`src/rtl/fir_out_fifo_if.sv`:
```
// Producer/consumer bundle for the FIR output FIFO.
// The FIFO takes the slave side; the environment takes master.
interface fir_out_fifo_if #(
    parameter int DATA_W = 7,
    parameter int INT_W  = 3,
    parameter int DEPTH  = 4
);
    localparam int CW = $clog2(DEPTH) + 1;

    logic                     i_sample_en;
    logic signed [DATA_W-1:0] Yin;
    logic                     i_ready;
    logic                     i_clr_ovf;
    logic                     o_valid;
    logic signed [DATA_W-1:0] o_raw;
    logic signed [INT_W-1:0]  o_int;
    logic                     o_sat;
    logic [CW-1:0]            o_count;
    logic                     o_full;
    logic                     o_ovf;

    modport master (
        output i_sample_en, Yin, i_ready, i_clr_ovf,
        input  o_valid, o_raw, o_int, o_sat, o_count, o_full, o_ovf
    );

    modport slave (
        input  i_sample_en, Yin, i_ready, i_clr_ovf,
        output o_valid, o_raw, o_int, o_sat, o_count, o_full, o_ovf
    );
endinterface

```
`src/rtl/fir_out_fifo.sv`:
```
// FWFT FIFO after the 3-tap FIR: stores raw Q4 result plus a
// round-half-up, saturated integer; sticky overflow on drop.
module fir_out_fifo #(
    parameter int DEPTH  = 4,
    parameter int DATA_W = 7,
    parameter int FRAC_W = 4,
    parameter int INT_W  = 3
) (
    input  logic          i_clk,
    input  logic          i_rst_n,
    fir_out_fifo_if.slave bus
);
    localparam int AW  = $clog2(DEPTH);
    localparam int CW  = AW + 1;
    localparam int EW  = 1 + INT_W + DATA_W;
    localparam int SW  = DATA_W + 1;

    localparam logic signed [SW-1:0] HALF  = SW'(2 ** (FRAC_W - 1));
    localparam logic signed [SW-1:0] MAX_Q = SW'(2 ** (INT_W - 1) - 1);
    localparam logic signed [SW-1:0] MIN_Q = SW'(-(2 ** (INT_W - 1)));

    logic [EW-1:0]           mem [DEPTH];
    logic [AW-1:0]           wr_ptr;
    logic [AW-1:0]           rd_ptr;
    logic [CW-1:0]           count;
    logic [CW-1:0]           count_nxt;
    logic                    full;
    logic                    ovf;

    logic signed [SW-1:0]    sum;
    logic signed [SW-1:0]    q;
    logic signed [INT_W-1:0] rint;
    logic                    rsat;

    logic                    valid;
    logic                    push;
    logic                    pop;
    logic                    drop;
    logic [EW-1:0]           head;

    always_comb begin
        sum  = {bus.Yin[DATA_W-1], bus.Yin} + HALF;
        q    = sum >>> FRAC_W;
        rint = q[INT_W-1:0];
        rsat = 1'b0;
        if (q > MAX_Q) begin
            rint = MAX_Q[INT_W-1:0];
            rsat = 1'b1;
        end else if (q < MIN_Q) begin
            rint = MIN_Q[INT_W-1:0];
            rsat = 1'b1;
        end
    end

    assign valid = (count != '0);
    assign pop   = valid && bus.i_ready;
    assign push  = bus.i_sample_en && (!full || pop);
    assign drop  = bus.i_sample_en && full && !pop;

    always_comb begin
        count_nxt = count;
        unique case ({push, pop})
            2'b10:   count_nxt = count + CW'(1);
            2'b01:   count_nxt = count - CW'(1);
            default: count_nxt = count;
        endcase
    end

    always_ff @(posedge i_clk or negedge i_rst_n) begin
        if (!i_rst_n) begin
            wr_ptr <= '0;
            rd_ptr <= '0;
            count  <= '0;
            full   <= 1'b0;
            ovf    <= 1'b0;
            for (int i = 0; i < DEPTH; i++) mem[i] <= '0;
        end else begin
            if (push) begin
                mem[wr_ptr] <= {rsat, rint, bus.Yin};
                wr_ptr      <= wr_ptr + AW'(1);
            end
            if (pop) rd_ptr <= rd_ptr + AW'(1);
            count <= count_nxt;
            full  <= (count_nxt == CW'(DEPTH));
            // a drop in the same cycle as a clear keeps the flag set
            if (drop)               ovf <= 1'b1;
            else if (bus.i_clr_ovf) ovf <= 1'b0;
        end
    end

    assign head        = mem[rd_ptr];
    assign bus.o_valid = valid;
    assign bus.o_raw   = head[DATA_W-1:0];
    assign bus.o_int   = head[DATA_W+INT_W-1:DATA_W];
    assign bus.o_sat   = head[EW-1];
    assign bus.o_count = count;
    assign bus.o_full  = full;
    assign bus.o_ovf   = ovf;
endmodule
```
`src/flat_wrapper.sv`:
```
// flat-port wrapper written by rule: the top's interface ports become plain ports
module fir_out_fifo_flat 
#(
    parameter int DEPTH  = 4,
    parameter int DATA_W = 7,
    parameter int FRAC_W = 4,
    parameter int INT_W  = 3
)
  (i_clk, i_rst_n, bus_i_sample_en, bus_Yin, bus_i_ready, bus_i_clr_ovf, bus_o_valid, bus_o_raw, bus_o_int, bus_o_sat, bus_o_count, bus_o_full, bus_o_ovf);
  fir_out_fifo_if #(.DATA_W(DATA_W), .INT_W(INT_W), .DEPTH(DEPTH)) bus_i ();
  input  logic i_clk;
  input  logic i_rst_n;
  input wire logic [$bits(bus_i.i_sample_en)-1:0] bus_i_sample_en;
  input wire logic [$bits(bus_i.Yin)-1:0] bus_Yin;
  input wire logic [$bits(bus_i.i_ready)-1:0] bus_i_ready;
  input wire logic [$bits(bus_i.i_clr_ovf)-1:0] bus_i_clr_ovf;
  output wire logic [$bits(bus_i.o_valid)-1:0] bus_o_valid;
  output wire logic [$bits(bus_i.o_raw)-1:0] bus_o_raw;
  output wire logic [$bits(bus_i.o_int)-1:0] bus_o_int;
  output wire logic [$bits(bus_i.o_sat)-1:0] bus_o_sat;
  output wire logic [$bits(bus_i.o_count)-1:0] bus_o_count;
  output wire logic [$bits(bus_i.o_full)-1:0] bus_o_full;
  output wire logic [$bits(bus_i.o_ovf)-1:0] bus_o_ovf;
  assign bus_i.i_sample_en = bus_i_sample_en;
  assign bus_i.Yin = bus_Yin;
  assign bus_i.i_ready = bus_i_ready;
  assign bus_i.i_clr_ovf = bus_i_clr_ovf;
  assign bus_o_valid = bus_i.o_valid;
  assign bus_o_raw = bus_i.o_raw;
  assign bus_o_int = bus_i.o_int;
  assign bus_o_sat = bus_i.o_sat;
  assign bus_o_count = bus_i.o_count;
  assign bus_o_full = bus_i.o_full;
  assign bus_o_ovf = bus_i.o_ovf;
  fir_out_fifo #(.DEPTH(DEPTH), .DATA_W(DATA_W), .FRAC_W(FRAC_W), .INT_W(INT_W)) u_core (.i_clk(i_clk), .i_rst_n(i_rst_n), .bus(bus_i));
endmodule
```
`config.mk`:
```
export PLATFORM = asap7
export DESIGN_NAME = fir_out_fifo_flat
export DESIGN_NICKNAME = d
export VERILOG_FILES = /design/src/rtl/fir_out_fifo_if.sv /design/src/rtl/fir_out_fifo.sv /design/src/flat_wrapper.sv
export SDC_FILE = /design/constraint.sdc
export NUM_CORES = 1
export LEC_CHECK = 0
export ABC_CLOCK_PERIOD_IN_PS = 734
export BUFFER_PORTS_ARGS = -buffer_cell BUFx4_ASAP7_75t_R
export CORE_MARGIN = 0.5
export CORE_UTILIZATION = 60
export CORNER = TC
export CTS_CLUSTER_SIZE = 30
export DETAILED_ROUTE_END_ITERATION = 12
export GPL_TIMING_DRIVEN = 0
export PLACE_DENSITY_LB_ADDON = 0.1
export SYNTH_ARGS = -nofsm -noshare
export SYNTH_HDL_FRONTEND = slang
export SYNTH_SLANG_ARGS = --single-unit
```
`constraint.sdc`:
```
# times in ps, capacitances in fF
create_clock -name i_clk -period 734 [get_ports i_clk]
set_clock_uncertainty 5 [all_clocks]
set_input_delay 146.8 -clock i_clk [delete_from_list [all_inputs] [get_ports i_clk]]
set_output_delay 146.8 -clock i_clk [all_outputs]
set_load 0.5 [all_outputs]
```
==> reports/results.txt, run 1 <==
Hold_buf cts: 0
M2 WL: 292 um
Fmax: 2160 MHz
First-pass GRT wire length: 1.31 mm
Vias/cell: 6.72
Via count: 3103
R2R Path End: u_core.mem[13]
Pin count of the biggest net entering global routing: 54
Max IR drop VDD: 2.34 mV
Clock tree buffer depth: 2
Mapped Area: 43.1 um^2
Worst-Margin Slew: 133 ps
Final Cell Area: 50.5 um^2
Syn Inst Count: 314
M4 wire len: 88 um
Footprint of the multi-input gates: 18.5 um^2
Drt wl/cell: 1.79 um
Seq cells post-synth: 53
R2R setup slack: 467 ps
Max cap viols: 0
RSZ-0062 raised after global routing: no
WL M3: 431 um
Hold Path Cell Cnt: 1
Yosys warnings: 1
Final Util: 71.6%
Clock latency on the worst-skew pair: 59 ps
Final wirelength: 825 um
Min Clock Period, post-route: 462 ps
Final period utilization: 63.0%
Die Ht: 9.47 um
Final Hold Viols: 0
TritonCTS Buffers: 5
Placed Area: 49.8 um^2
Clock Tree Root: BUFx2
Number of port buffers: 26
Power density over the cells: 9140 nW/um^2
Share of cells above drive strength 1: 23.3%
Filler cells: 388
Ant diodes: 0
I/O pin total: 29
Fin nets: 411
Status: finished, final reports clean
Initial Util: 61.1%
Hold Path Sink: u_core.mem[42]
Core Box Area: 70.5 um^2
Clock sink total: 53
Total die area: 89.7 um^2
CP arrival: 310 ps
# resized after CTS: 0
Initial DRT Pass Iterations: 3
Leakage power: 33.4 nW
WHS: 50.5 ps
CP Capture Type: output port
Initial DRC Count: 52
Gpl congestion: 0.541
Total grt overflow: 0
CTS H-tree depth: 2
Max Slew Vio Count: 0
Final TNS setup: 0 ps
R2R depth: 6
Required @ worst endpoint: 582 ps
Sequential cell area: 20.1 um^2
Crit path max fanout: 10
Unique masters post-synth: 30
Worst reg2reg startpoint: u_core.bus.o_full
Die width: 9.47 um
Worst hold path class: reg2reg
CTS tree: done
Area grow syn2layout: 17.3%
# Post-CTS Setup Buffers: 0
Post-synthesis sequential area ratio: 46.6%
Row count: 31
Syn_area_per_cell: 0.137 um^2
Residual DRC: 0
CP Class: reg2out
HPWL after detailed placement: 580 um
GR Util All Layers: 11.8%
Clock transition at path regs: 46 ps
Final setup fails: 0
Final ANT Viol Nets: 0
Slew HR: 58.5%
Number of global-route vias before repair: 2759
Critical path startpoint category: flip-flop
Min-Delay Startpoint: u_core.mem[42]
-- cell usage after synthesis --
master	instances	area, um^2
NAND2x1	20	1.75
NAND2x2	1	0.146
NAND3x1	1	0.160
OAI21x1	7	0.816
AO32x1	2	0.233
AO21x1	56	4.90
OA211x2	13	1.52
AO22x1	1	0.131
OA31x2	1	0.219
BUFx2	12	0.875
AND3x1	37	3.24
BUFx3	6	0.525
AND4x1	2	0.204
BUFx12f	1	0.262
OR5x2	1	0.131
DFFASRHQNx1	53	20.1
TIEHIx1	1	0.0437
AND2x2	6	0.525
BUFx6f	5	0.729
AOI21x1	16	1.87
OR3x1	2	0.175
OA21x2	6	0.612
XNOR2x2	2	0.321
INVx1	44	1.92
OR2x2	1	0.0875
OR2x4	1	0.117
XOR2x2	1	0.160
INVx3	1	0.0729
AO21x2	1	0.102
NOR2x1	13	1.14
-- cells by family (layout without fill, tap and decap cells) --
family	Yosys count	in the layout	share of synthesized area (%)
other cells	1	53	0.102
flops	53	53	46.6
xor+xnor	3	3	1.12
simple gates	85	85	17.8
compound gates	103	103	24.1
buf+inv	69	103	10.2
-- worst max-delay path, stage by stage, from the launching register on --
cell         delay, ps
DFFASRHQNx1         62
BUFx2               38
BUFx2               51
NAND2x1             14
OA211x2             37
AO21x1              24
BUFx4               26
-- worst max-delay path by stage --
stage | startpoint | to | slack (ps) | depth (start not counted)
after global routing | u_core.rd_ptr[0] | bus_o_int[0] | 263 | 6
after global placement | u_core.rd_ptr[0] | bus_o_int[0] | 345 | 6
after floorplan | u_core.rd_ptr[0] | bus_o_int[0] | 386 | 5
final | u_core.rd_ptr[0] | bus_o_int[0] | 272 | 6
after detailed placement | u_core.rd_ptr[0] | bus_o_int[0] | 344 | 6
after CTS | u_core.rd_ptr[0] | bus_o_int[0] | 272 | 6
-- cell type report --
cell class / count / area share [%]
clock inverters: 2 / 0.318
repair buffers: 26 / 5.25
well taps: 62 / 3.58
inverters: 45 / 3.95
clock buffers: 6 / 1.07
multi-input cells: 191 / 36.7
plain buffers: 24 / 4.73
flip-flops and latches: 53 / 39.8
tie cells: 53 / 4.59
-- stage by stage --
| step | std cells | setup slack (ps) | total power (W) |
|---|---|---|---|
| finish | 462 | 272 | 0.000462 |
| global route | 462 | 263 | 0.000476 |
| CTS | 462 | 272 | 0.000461 |
| detailed placement | 454 | 344 | 0.000424 |
| global placement | 454 | 345 | 0.000419 |
| floorplan | 366 | 386 | 0.000359 |
-- registers in the layout, indices dropped and copies added (netlist names) --
| register | cells |
|---|---|
| u_core.wr_ptr | 2 |
| u_core.rd_ptr | 2 |
| u_core.bus.o_ovf | 1 |
| u_core.bus.o_full | 1 |
| u_core.mem | 44 |
| u_core.bus.o_count | 3 |
-- cell usage in the layout, fill, tap and decap left out, drive strengths merged --
| master | synthesis | layout |
|---|---|---|
| OA31 | 1 | 1 |
| BUF | 24 | 56 |
| AO22 | 1 | 1 |
| AOI21 | 16 | 16 |
| DFFASRHQN | 53 | 53 |
| AO32 | 2 | 2 |
| OAI21 | 7 | 7 |
| OA21 | 6 | 6 |
| OR2 | 2 | 2 |
| AND3 | 37 | 37 |
| AO21 | 57 | 57 |
| XOR2 | 1 | 1 |
| AND2 | 6 | 6 |
| NAND3 | 1 | 1 |
| OA211 | 13 | 13 |
| NOR2 | 13 | 13 |
| NAND2 | 21 | 21 |
| AND4 | 2 | 2 |
| OR5 | 1 | 1 |
| XNOR2 | 2 | 2 |
| INV | 45 | 47 |
| OR3 | 2 | 2 |
| TIEHI | 1 | 53 |
-- report_power, final --
group	internal, W	leakage [nW]	total, W	switching (W)
logic	0.000135	23.3	0.000254	0.000119
registers	0.000141	9.32	0.000167	0.0000266
clock network	0.0000128	0.759	0.0000401	0.0000272
total	0.000289	33.4	0.000462	0.000173
-- per-layer routing --
| layer | vias to the layer above | global-route usage (%) | part of all wire (%) |
|---|---|---|---|
| M4 | 20 | 2.13 | 11 |
| M6 | 0 | 0 | 0 |
| M2 | 1708 | 28.5 | 35 |
| M7 | - | 0 | 0 |
| M3 | 218 | 25.0 | 52 |
| M1 | 1157 | - | - |
| M5 | 0 | 2.03 | 1.5 |
Power figures use the tool's default switching activity.
==> run 2, diff against run 1 <==
Settings changed: ABC_AREA set to 1, ABC_CLOCK_PERIOD_IN_PS 734 to 465, CORE_UTILIZATION 60 to 59.
Clock period 734 ps to 465 ps, I/O delays scaled along.
==> run 2 against run 1 <==
  * Synthesized area shrank 5.3%
  * Via count shrank 14%
  * Worst hold slack lost 4.9 ps
  * Highest routed layer unchanged
==> reports/results.txt, run 2 <==
Status: finished, final reports clean
Row count: 30 (-3.2%)
Max reg flops: 44 (unchanged)
# resized after CTS: 0 (unchanged)
Final setup fails: 0 (unchanged)
CP Class: reg2out
TritonCTS Buffers: 5 (unchanged)
Sequential power share: 38.9% (+2.6 points)
Total die area: 86.8 um^2 (-3.3%)
Initial DRT Pass Iterations: 3 (unchanged)
Final ANT Viol Nets: 0 (unchanged)
GR Util All Layers: 10.6% (-1.2 points)
Top-count cell post-synth: DFFASRHQNx1
Power density over the cells: 15000 nW/um^2 (+64%)
Max IR drop VDD: 3.25 mV (+39%)
Final Util: 72.2% (+0.53 points)
Slew HR: 60.5% (+1.9 points)
Top cells by area, synth: DFFASRHQNx1 (49%), AO21x1 (9.4%), NAND2x1 (7.7%)
Leakage power: 32.2 nW (-3.6%)
HPWL after detailed placement: 497 um (-14%)
Biggest register: u_core.mem
Vias/cell: 6.39 (-4.9%)
Syn_area_per_cell: 0.152 um^2 (+11%)
CP Capture Type: output port
Most instantiated cells after synthesis: DFFASRHQNx1 (53), AO21x1 (44), NAND2x1 (36)
Primary FF master, synth: DFFASRHQNx1
Fin nets: 368 (-10%)
Internal power: 0.000462 W (+60%)
Mapped Area: 40.8 um^2 (-5.3%)
Final wirelength: 707 um (-14%)
Die width: 9.32 um (-1.7%)
Yosys top cell by area: DFFASRHQNx1
Ant diodes: 0 (unchanged)
Worst-Margin Slew: 127 ps (-6.24 ps)
Post-synthesis sequential area ratio: 49.2% (+2.6 points)
Filler cells: 376 (-3.1%)
First-pass GRT wire length: 1.14 mm (-13%)
CP arrival: 296 ps (-15 ps)
Required @ worst endpoint: 367 ps (-215 ps)
Sw Ratio: 36.1% (-1.4 points)
Gpl congestion: 0.529 (-2.3%)
Fmax: 2540 MHz
Max Slew Vio Count: 0 (unchanged)
RSZ-0062 raised after global routing: no
Final period utilization: 84.7%
Clock Tree Root: BUFx2
CTS tree: done
Clock network power share: 8.2% (-0.5 points)
R2R depth: 9 (+3)
Initial DRC Count: 55 (+5.8%)
Total grt overflow: 0 (unchanged)
Clock latency on the worst-skew pair: 57 ps (-2 ps)
Min Clock Period, post-route: 394 ps
Number of global-route vias before repair: 2441 (-12%)
Hold_buf cts: 0 (unchanged)
Seq cells post-synth: 53 (unchanged)
Syn Inst Count: 269 (-14%)
Yosys warnings: 1 (unchanged)
Die Ht: 9.32 um (-1.7%)
Placed cell count: 409 (-9.9%)
Unique masters post-synth: 26 (-13%)
CTS H-tree depth: 2 (unchanged)
Clock transition at path regs: 43 ps (-3 ps)
Worst hold path class: in2async
Gate power share: 52.9% (-2.2 points)
FFs w/ async S/R, synth: 100% (unchanged)
Clock sink total: 53 (unchanged)
Commonest cells after routing, fill and taps aside: DFFASRHQNx1 (53), TIEHIx1 (53), AO21x1 (44), NAND2x1 (36), BUFx4 (28)
Residual DRC: 0 (unchanged)
Max cap viols: 0 (unchanged)
Area share of the largest cell type after synthesis: 49.2% (+2.6 points)
# Post-CTS Setup Buffers: 0 (unchanged)
Pin count of the biggest net entering global routing: 54 (unchanged)
Initial Util: 61.0% (-0.12 points)
Via count: 2658 (-14%)
Clock tree buffer depth: 2 (unchanged)
Final TNS setup: 0 ps (unchanged)
Drt wl/cell: 1.70 um (-4.8%)
Final Hold Viols: 0 (unchanged)
Switching power: 0.000260 W (+51%)
Crit path max fanout: 10 (unchanged)
Finished Layout Cells: 416 (-10%)
Critical path startpoint category: flip-flop
I/O pin total: 29 (unchanged)
Area grow syn2layout: 18.4%
Share of cells above drive strength 1: 26.1% (+2.9 points)
Number of port buffers: 28 (+7.7%)
Core Box Area: 66.9 um^2 (-5.1%)
[run 2: cell count changes after synthesis, sizes merged, moves of 2 or more]
| cell | previous run | this run |
|---|---|---|
| AND3 | 37 | 0 |
| INV | 45 | 20 |
| NAND2 | 21 | 39 |
| NOR2 | 13 | 30 |
| OA21 | 6 | 22 |
| AO21 | 57 | 45 |
| OA211 | 13 | 1 |
| BUF | 24 | 15 |
| AOI21 | 16 | 24 |
| XOR2 | 1 | 7 |
| AND2 | 6 | 2 |
| OAI21 | 7 | 3 |
| XNOR2 | 2 | 0 |
[run 2: final cells by class]
type	count	area (um^2)	area share, %
inverter	20	0.889	1.84
buffer	15	1.87	3.86
timing repair buffer	28	2.86	5.92
multi-input combinational	180	17.9	37.1
sequential	53	20.1	41.6
tap	60	1.75	3.62
clock buffer	7	0.612	1.27
tie	53	2.32	4.80
[run 2: cells by family (layout without fill, tap and decap cells)]
kind of cell	Yosys count	count (layout)	share of synthesized area, %
AND/OR/NAND/NOR	77	77	17.7
XOR/XNOR	7	7	2.75
other	1	53	0.107
flip-flops	53	53	49.2
buffers and inverters	35	70	6.75
AO/OA/AOI/OAI	96	96	23.5
[run 2: power by group through the flow]
stage / registers, W / logic (W) / clock network (W)
detailed placement: 0.000286 / 0.000382 / 0
global placement: 0.000285 / 0.000378 / 0
CTS: 0.000281 / 0.000383 / 0.0000601
floorplan: 0.000280 / 0.000293 / 0
finish: 0.000281 / 0.000382 / 0.0000591
global route: 0.000285 / 0.000399 / 0.0000633
[run 2: final timing paths]
check	startpoint	end	slack, ps
setup / recovery	u_core.rd_ptr[1]	bus_o_raw[1]	71
hold / removal	i_rst_n	u_core.bus.o_count[2]	46
setup reg to reg	u_core.bus.o_count[0]	u_core.mem[29]	162
hold reg to reg	u_core.mem[37]	u_core.mem[37]	49
max in group asynchronous	i_rst_n	u_core.mem[37]	372
min in group i_clk	u_core.mem[37]	u_core.mem[37]	49
[run 2: worst max-delay path, cell delays in order, from the launching register on]
cell	delay [ps]
DFFASRHQNx1	79
INVx1	28
BUFx2	40
AO21x1	29
AO21x1	25
NAND2x1	12
BUFx4	24
[run 2: routing by layer]
| layer | track usage (%) | part of all wire (%) | up-vias | wire, um |
|---|---|---|---|---|
| M1 | - | - | 995 | - |
| M2 | 25.1 | 35 | 1471 | 250 |
| M3 | 22.1 | 51 | 168 | 361 |
| M4 | 2.35 | 11 | 24 | 79 |
| M5 | 2.59 | 2.3 | 0 | 16 |
| M6 | 0 | 0 | 0 | 0 |
| M7 | 0 | 0 | - | 0 |
[run 2: stage by stage]
| stage | hold slack, ps | power, W | setup slack (ps) | area (um^2) |
|---|---|---|---|---|
| CTS | 48.1 | 0.000724 | 73.0 | 48.3 |
| floorplan | 50.0 | 0.000573 | 187 | 43.1 |
| global route | 45.0 | 0.000747 | 62.9 | 48.3 |
| finish | 45.5 | 0.000722 | 71.3 | 48.3 |
| global placement | 51.6 | 0.000663 | 147 | 47.7 |
| detailed placement | 52.2 | 0.000668 | 146 | 47.7 |
==> run 3, diff against run 2 <==
Settings changed: ABC_CLOCK_PERIOD_IN_PS 465 to 380.
Clock period 465 ps to 380 ps, I/O delays scaled along.
==> run 3 against run 2 <==
  * Register-to-register slack got worse by 85 ps
  * Sequential power increased by 22%
  * Power increased by 23%
  * Count of clock-buffer cells in the layout unchanged
  * Cell area increased by 0.36%
  * Global-route usage unchanged
  * First-iteration DRC count decreased by 9.1%
  * Combinational power increased by 24%
  * Via count decreased by 0.30%
  * Flip-flop and latch count unchanged
  * Critical path type unchanged
==> reports/results.txt, run 3 (same netlist as run 2, synthesis figures left out) <==
M4 usage: 2.35% (unchanged)
Max cap viols: 0 (unchanged)
Min Clock Period, post-route: 363 ps
Leakage power: 32.4 nW (+0.64%)
Total grt overflow: 0 (unchanged)
Power density over the cells: 18300 nW/um^2 (+23%)
Number of port buffers: 28 (unchanged)
Final Hold Viols: 0 (unchanged)
Total die area: 86.8 um^2 (unchanged)
Max Slew Vio Count: 0 (unchanged)
R2R depth: 9 (unchanged)
Biggest register: u_core.mem
GR Util All Layers: 10.6% (unchanged)
Fmax: 2760 MHz
Clock latency on the worst-skew pair: 57 ps (about the same)
CP Capture Type: output port
Required @ worst endpoint: 299 ps (-68 ps)
Residual DRC: 0 (unchanged)
R2R Path End: u_core.mem[29]
Grt M3 use: 22.1% (unchanged)
Initial Util: 61.0% (unchanged)
Worst-Margin Slew: 133 ps (+6.58 ps)
Number of global-route vias before repair: 2441 (unchanged)
Grt peak-use layer: M2
Area grow syn2layout: 18.8%
Setup crit start: u_core.rd_ptr[1]
Clock tree buffer depth: 2 (unchanged)
Core Box Area: 66.9 um^2 (unchanged)
Final period utilization: 95.4%
# resized after CTS: 0 (unchanged)
Initial DRT Pass Iterations: 3 (unchanged)
CTS tree: done
Hold_buf cts: 0 (unchanged)
Crit path max fanout: 10 (unchanged)
I/O pin total: 29 (unchanged)
TritonCTS Buffers: 5 (unchanged)
Row count: 30 (unchanged)
Final wirelength: 704 um (-0.42%)
Max reg flops: 44 (unchanged)
Via count: 2650 (-0.30%)
CP arrival: 282 ps (-14 ps)
Die Ht: 9.32 um (unchanged)
Fin nets: 370 (+0.54%)
Final TNS setup: 0 ps (unchanged)
R2R setup slack: 76 ps (-85 ps)
Final Cell Area: 48.5 um^2 (+0.36%)
Slew HR: 58.4% (-2.1 points)
Die width: 9.32 um (unchanged)
Ant diodes: 0 (unchanged)
Placed Area: 47.7 um^2 (unchanged)
Final ANT Viol Nets: 0 (unchanged)
RSZ-0062 raised after global routing: no
Gpl congestion: 0.529 (unchanged)
CP Class: reg2out
Final Util: 72.4% (+0.26 points)
Max IR drop VDD: 3.99 mV (+23%)
Vias/cell: 6.34 (-0.78%)
CTS H-tree depth: 2 (unchanged)
HPWL after detailed placement: 497 um (unchanged)
Clock Tree Root: BUFx2
Pin count of the biggest net entering global routing: 54 (unchanged)
Initial DRC Count: 50 (-9.1%)
Clock sink total: 53 (unchanged)
Critical path startpoint category: flip-flop
# Post-CTS Setup Buffers: 0 (unchanged)
Status: finished, final reports clean
First-pass GRT wire length: 1.14 mm (unchanged)
Clock transition at path regs: 43 ps (about the same)
M2 Use GR: 25.1% (unchanged)
Commonest cells after routing, fill and taps aside: DFFASRHQNx1 (53), TIEHIx1 (53), AO21x1 (44), NAND2x1 (36), BUFx4 (28)
Worst reg2reg startpoint: u_core.bus.o_count[0]
Share of cells above drive strength 1: 26.5% (+0.41 points)
Worst hold path class: in2async
Final setup fails: 0 (unchanged)
Drt wl/cell: 1.68 um (-0.90%)
==> run 3: metal layers <==
layer  routed length [um]  part of all wire [%]  up-vias
M1                      -                     -      999
M2                    248                    35     1453
M3                    361                    51      174
M4                     78                    11       24
M5                     16                   2.3        0
M6                      0                     0        0
M7                      0                     0        -
==> run 3: worst max path at each step <==
stage	end	slack, ps
floorplan	u_core.mem[8]	102
global placement	bus_o_raw[6]	79
detailed placement	bus_o_raw[1]	78
CTS	bus_o_raw[1]	5
global route	bus_o_raw[1]	7
finish	bus_o_raw[1]	17
==> run 3: cell type report <==
cell class | count | area (um^2)
fillers | 376 | 18.5
clock buffers | 7 | 0.612
flip-flops and latches | 53 | 20.1
multi-input cells | 180 | 17.9
inverters | 20 | 0.889
well taps | 60 | 1.75
tie cells | 53 | 2.32
plain buffers | 15 | 1.87
repair buffers | 30 | 3.03
==> run 3: through the flow <==
stage | power [W] | instances | hold slack, ps | setup slack (ps)
global placement | 0.000811 | 409 | 51.6 | 78.5
floorplan | 0.000701 | 321 | 49.8 | 102
detailed placement | 0.000817 | 409 | 52.2 | 77.6
CTS | 0.000886 | 416 | 31.1 | 5.05
finish | 0.000888 | 418 | 26.0 | 17.3
global route | 0.000919 | 418 | 27.9 | 6.74
==> run 3: report_power, final <==
part           internal [W]  total [W]  switching (W)
registers          0.000282   0.000343      0.0000610
clock network     0.0000249  0.0000722      0.0000474
logic              0.000262   0.000473       0.000211
==> run 3: worst max-delay path, cell delays in order, from the launching register on <==
cell and delay (ps):
DFFASRHQNx1 71, INVx1 24, BUFx2 39, AO21x1 28
AO21x1 25, NAND2x1 12, BUFx4 24
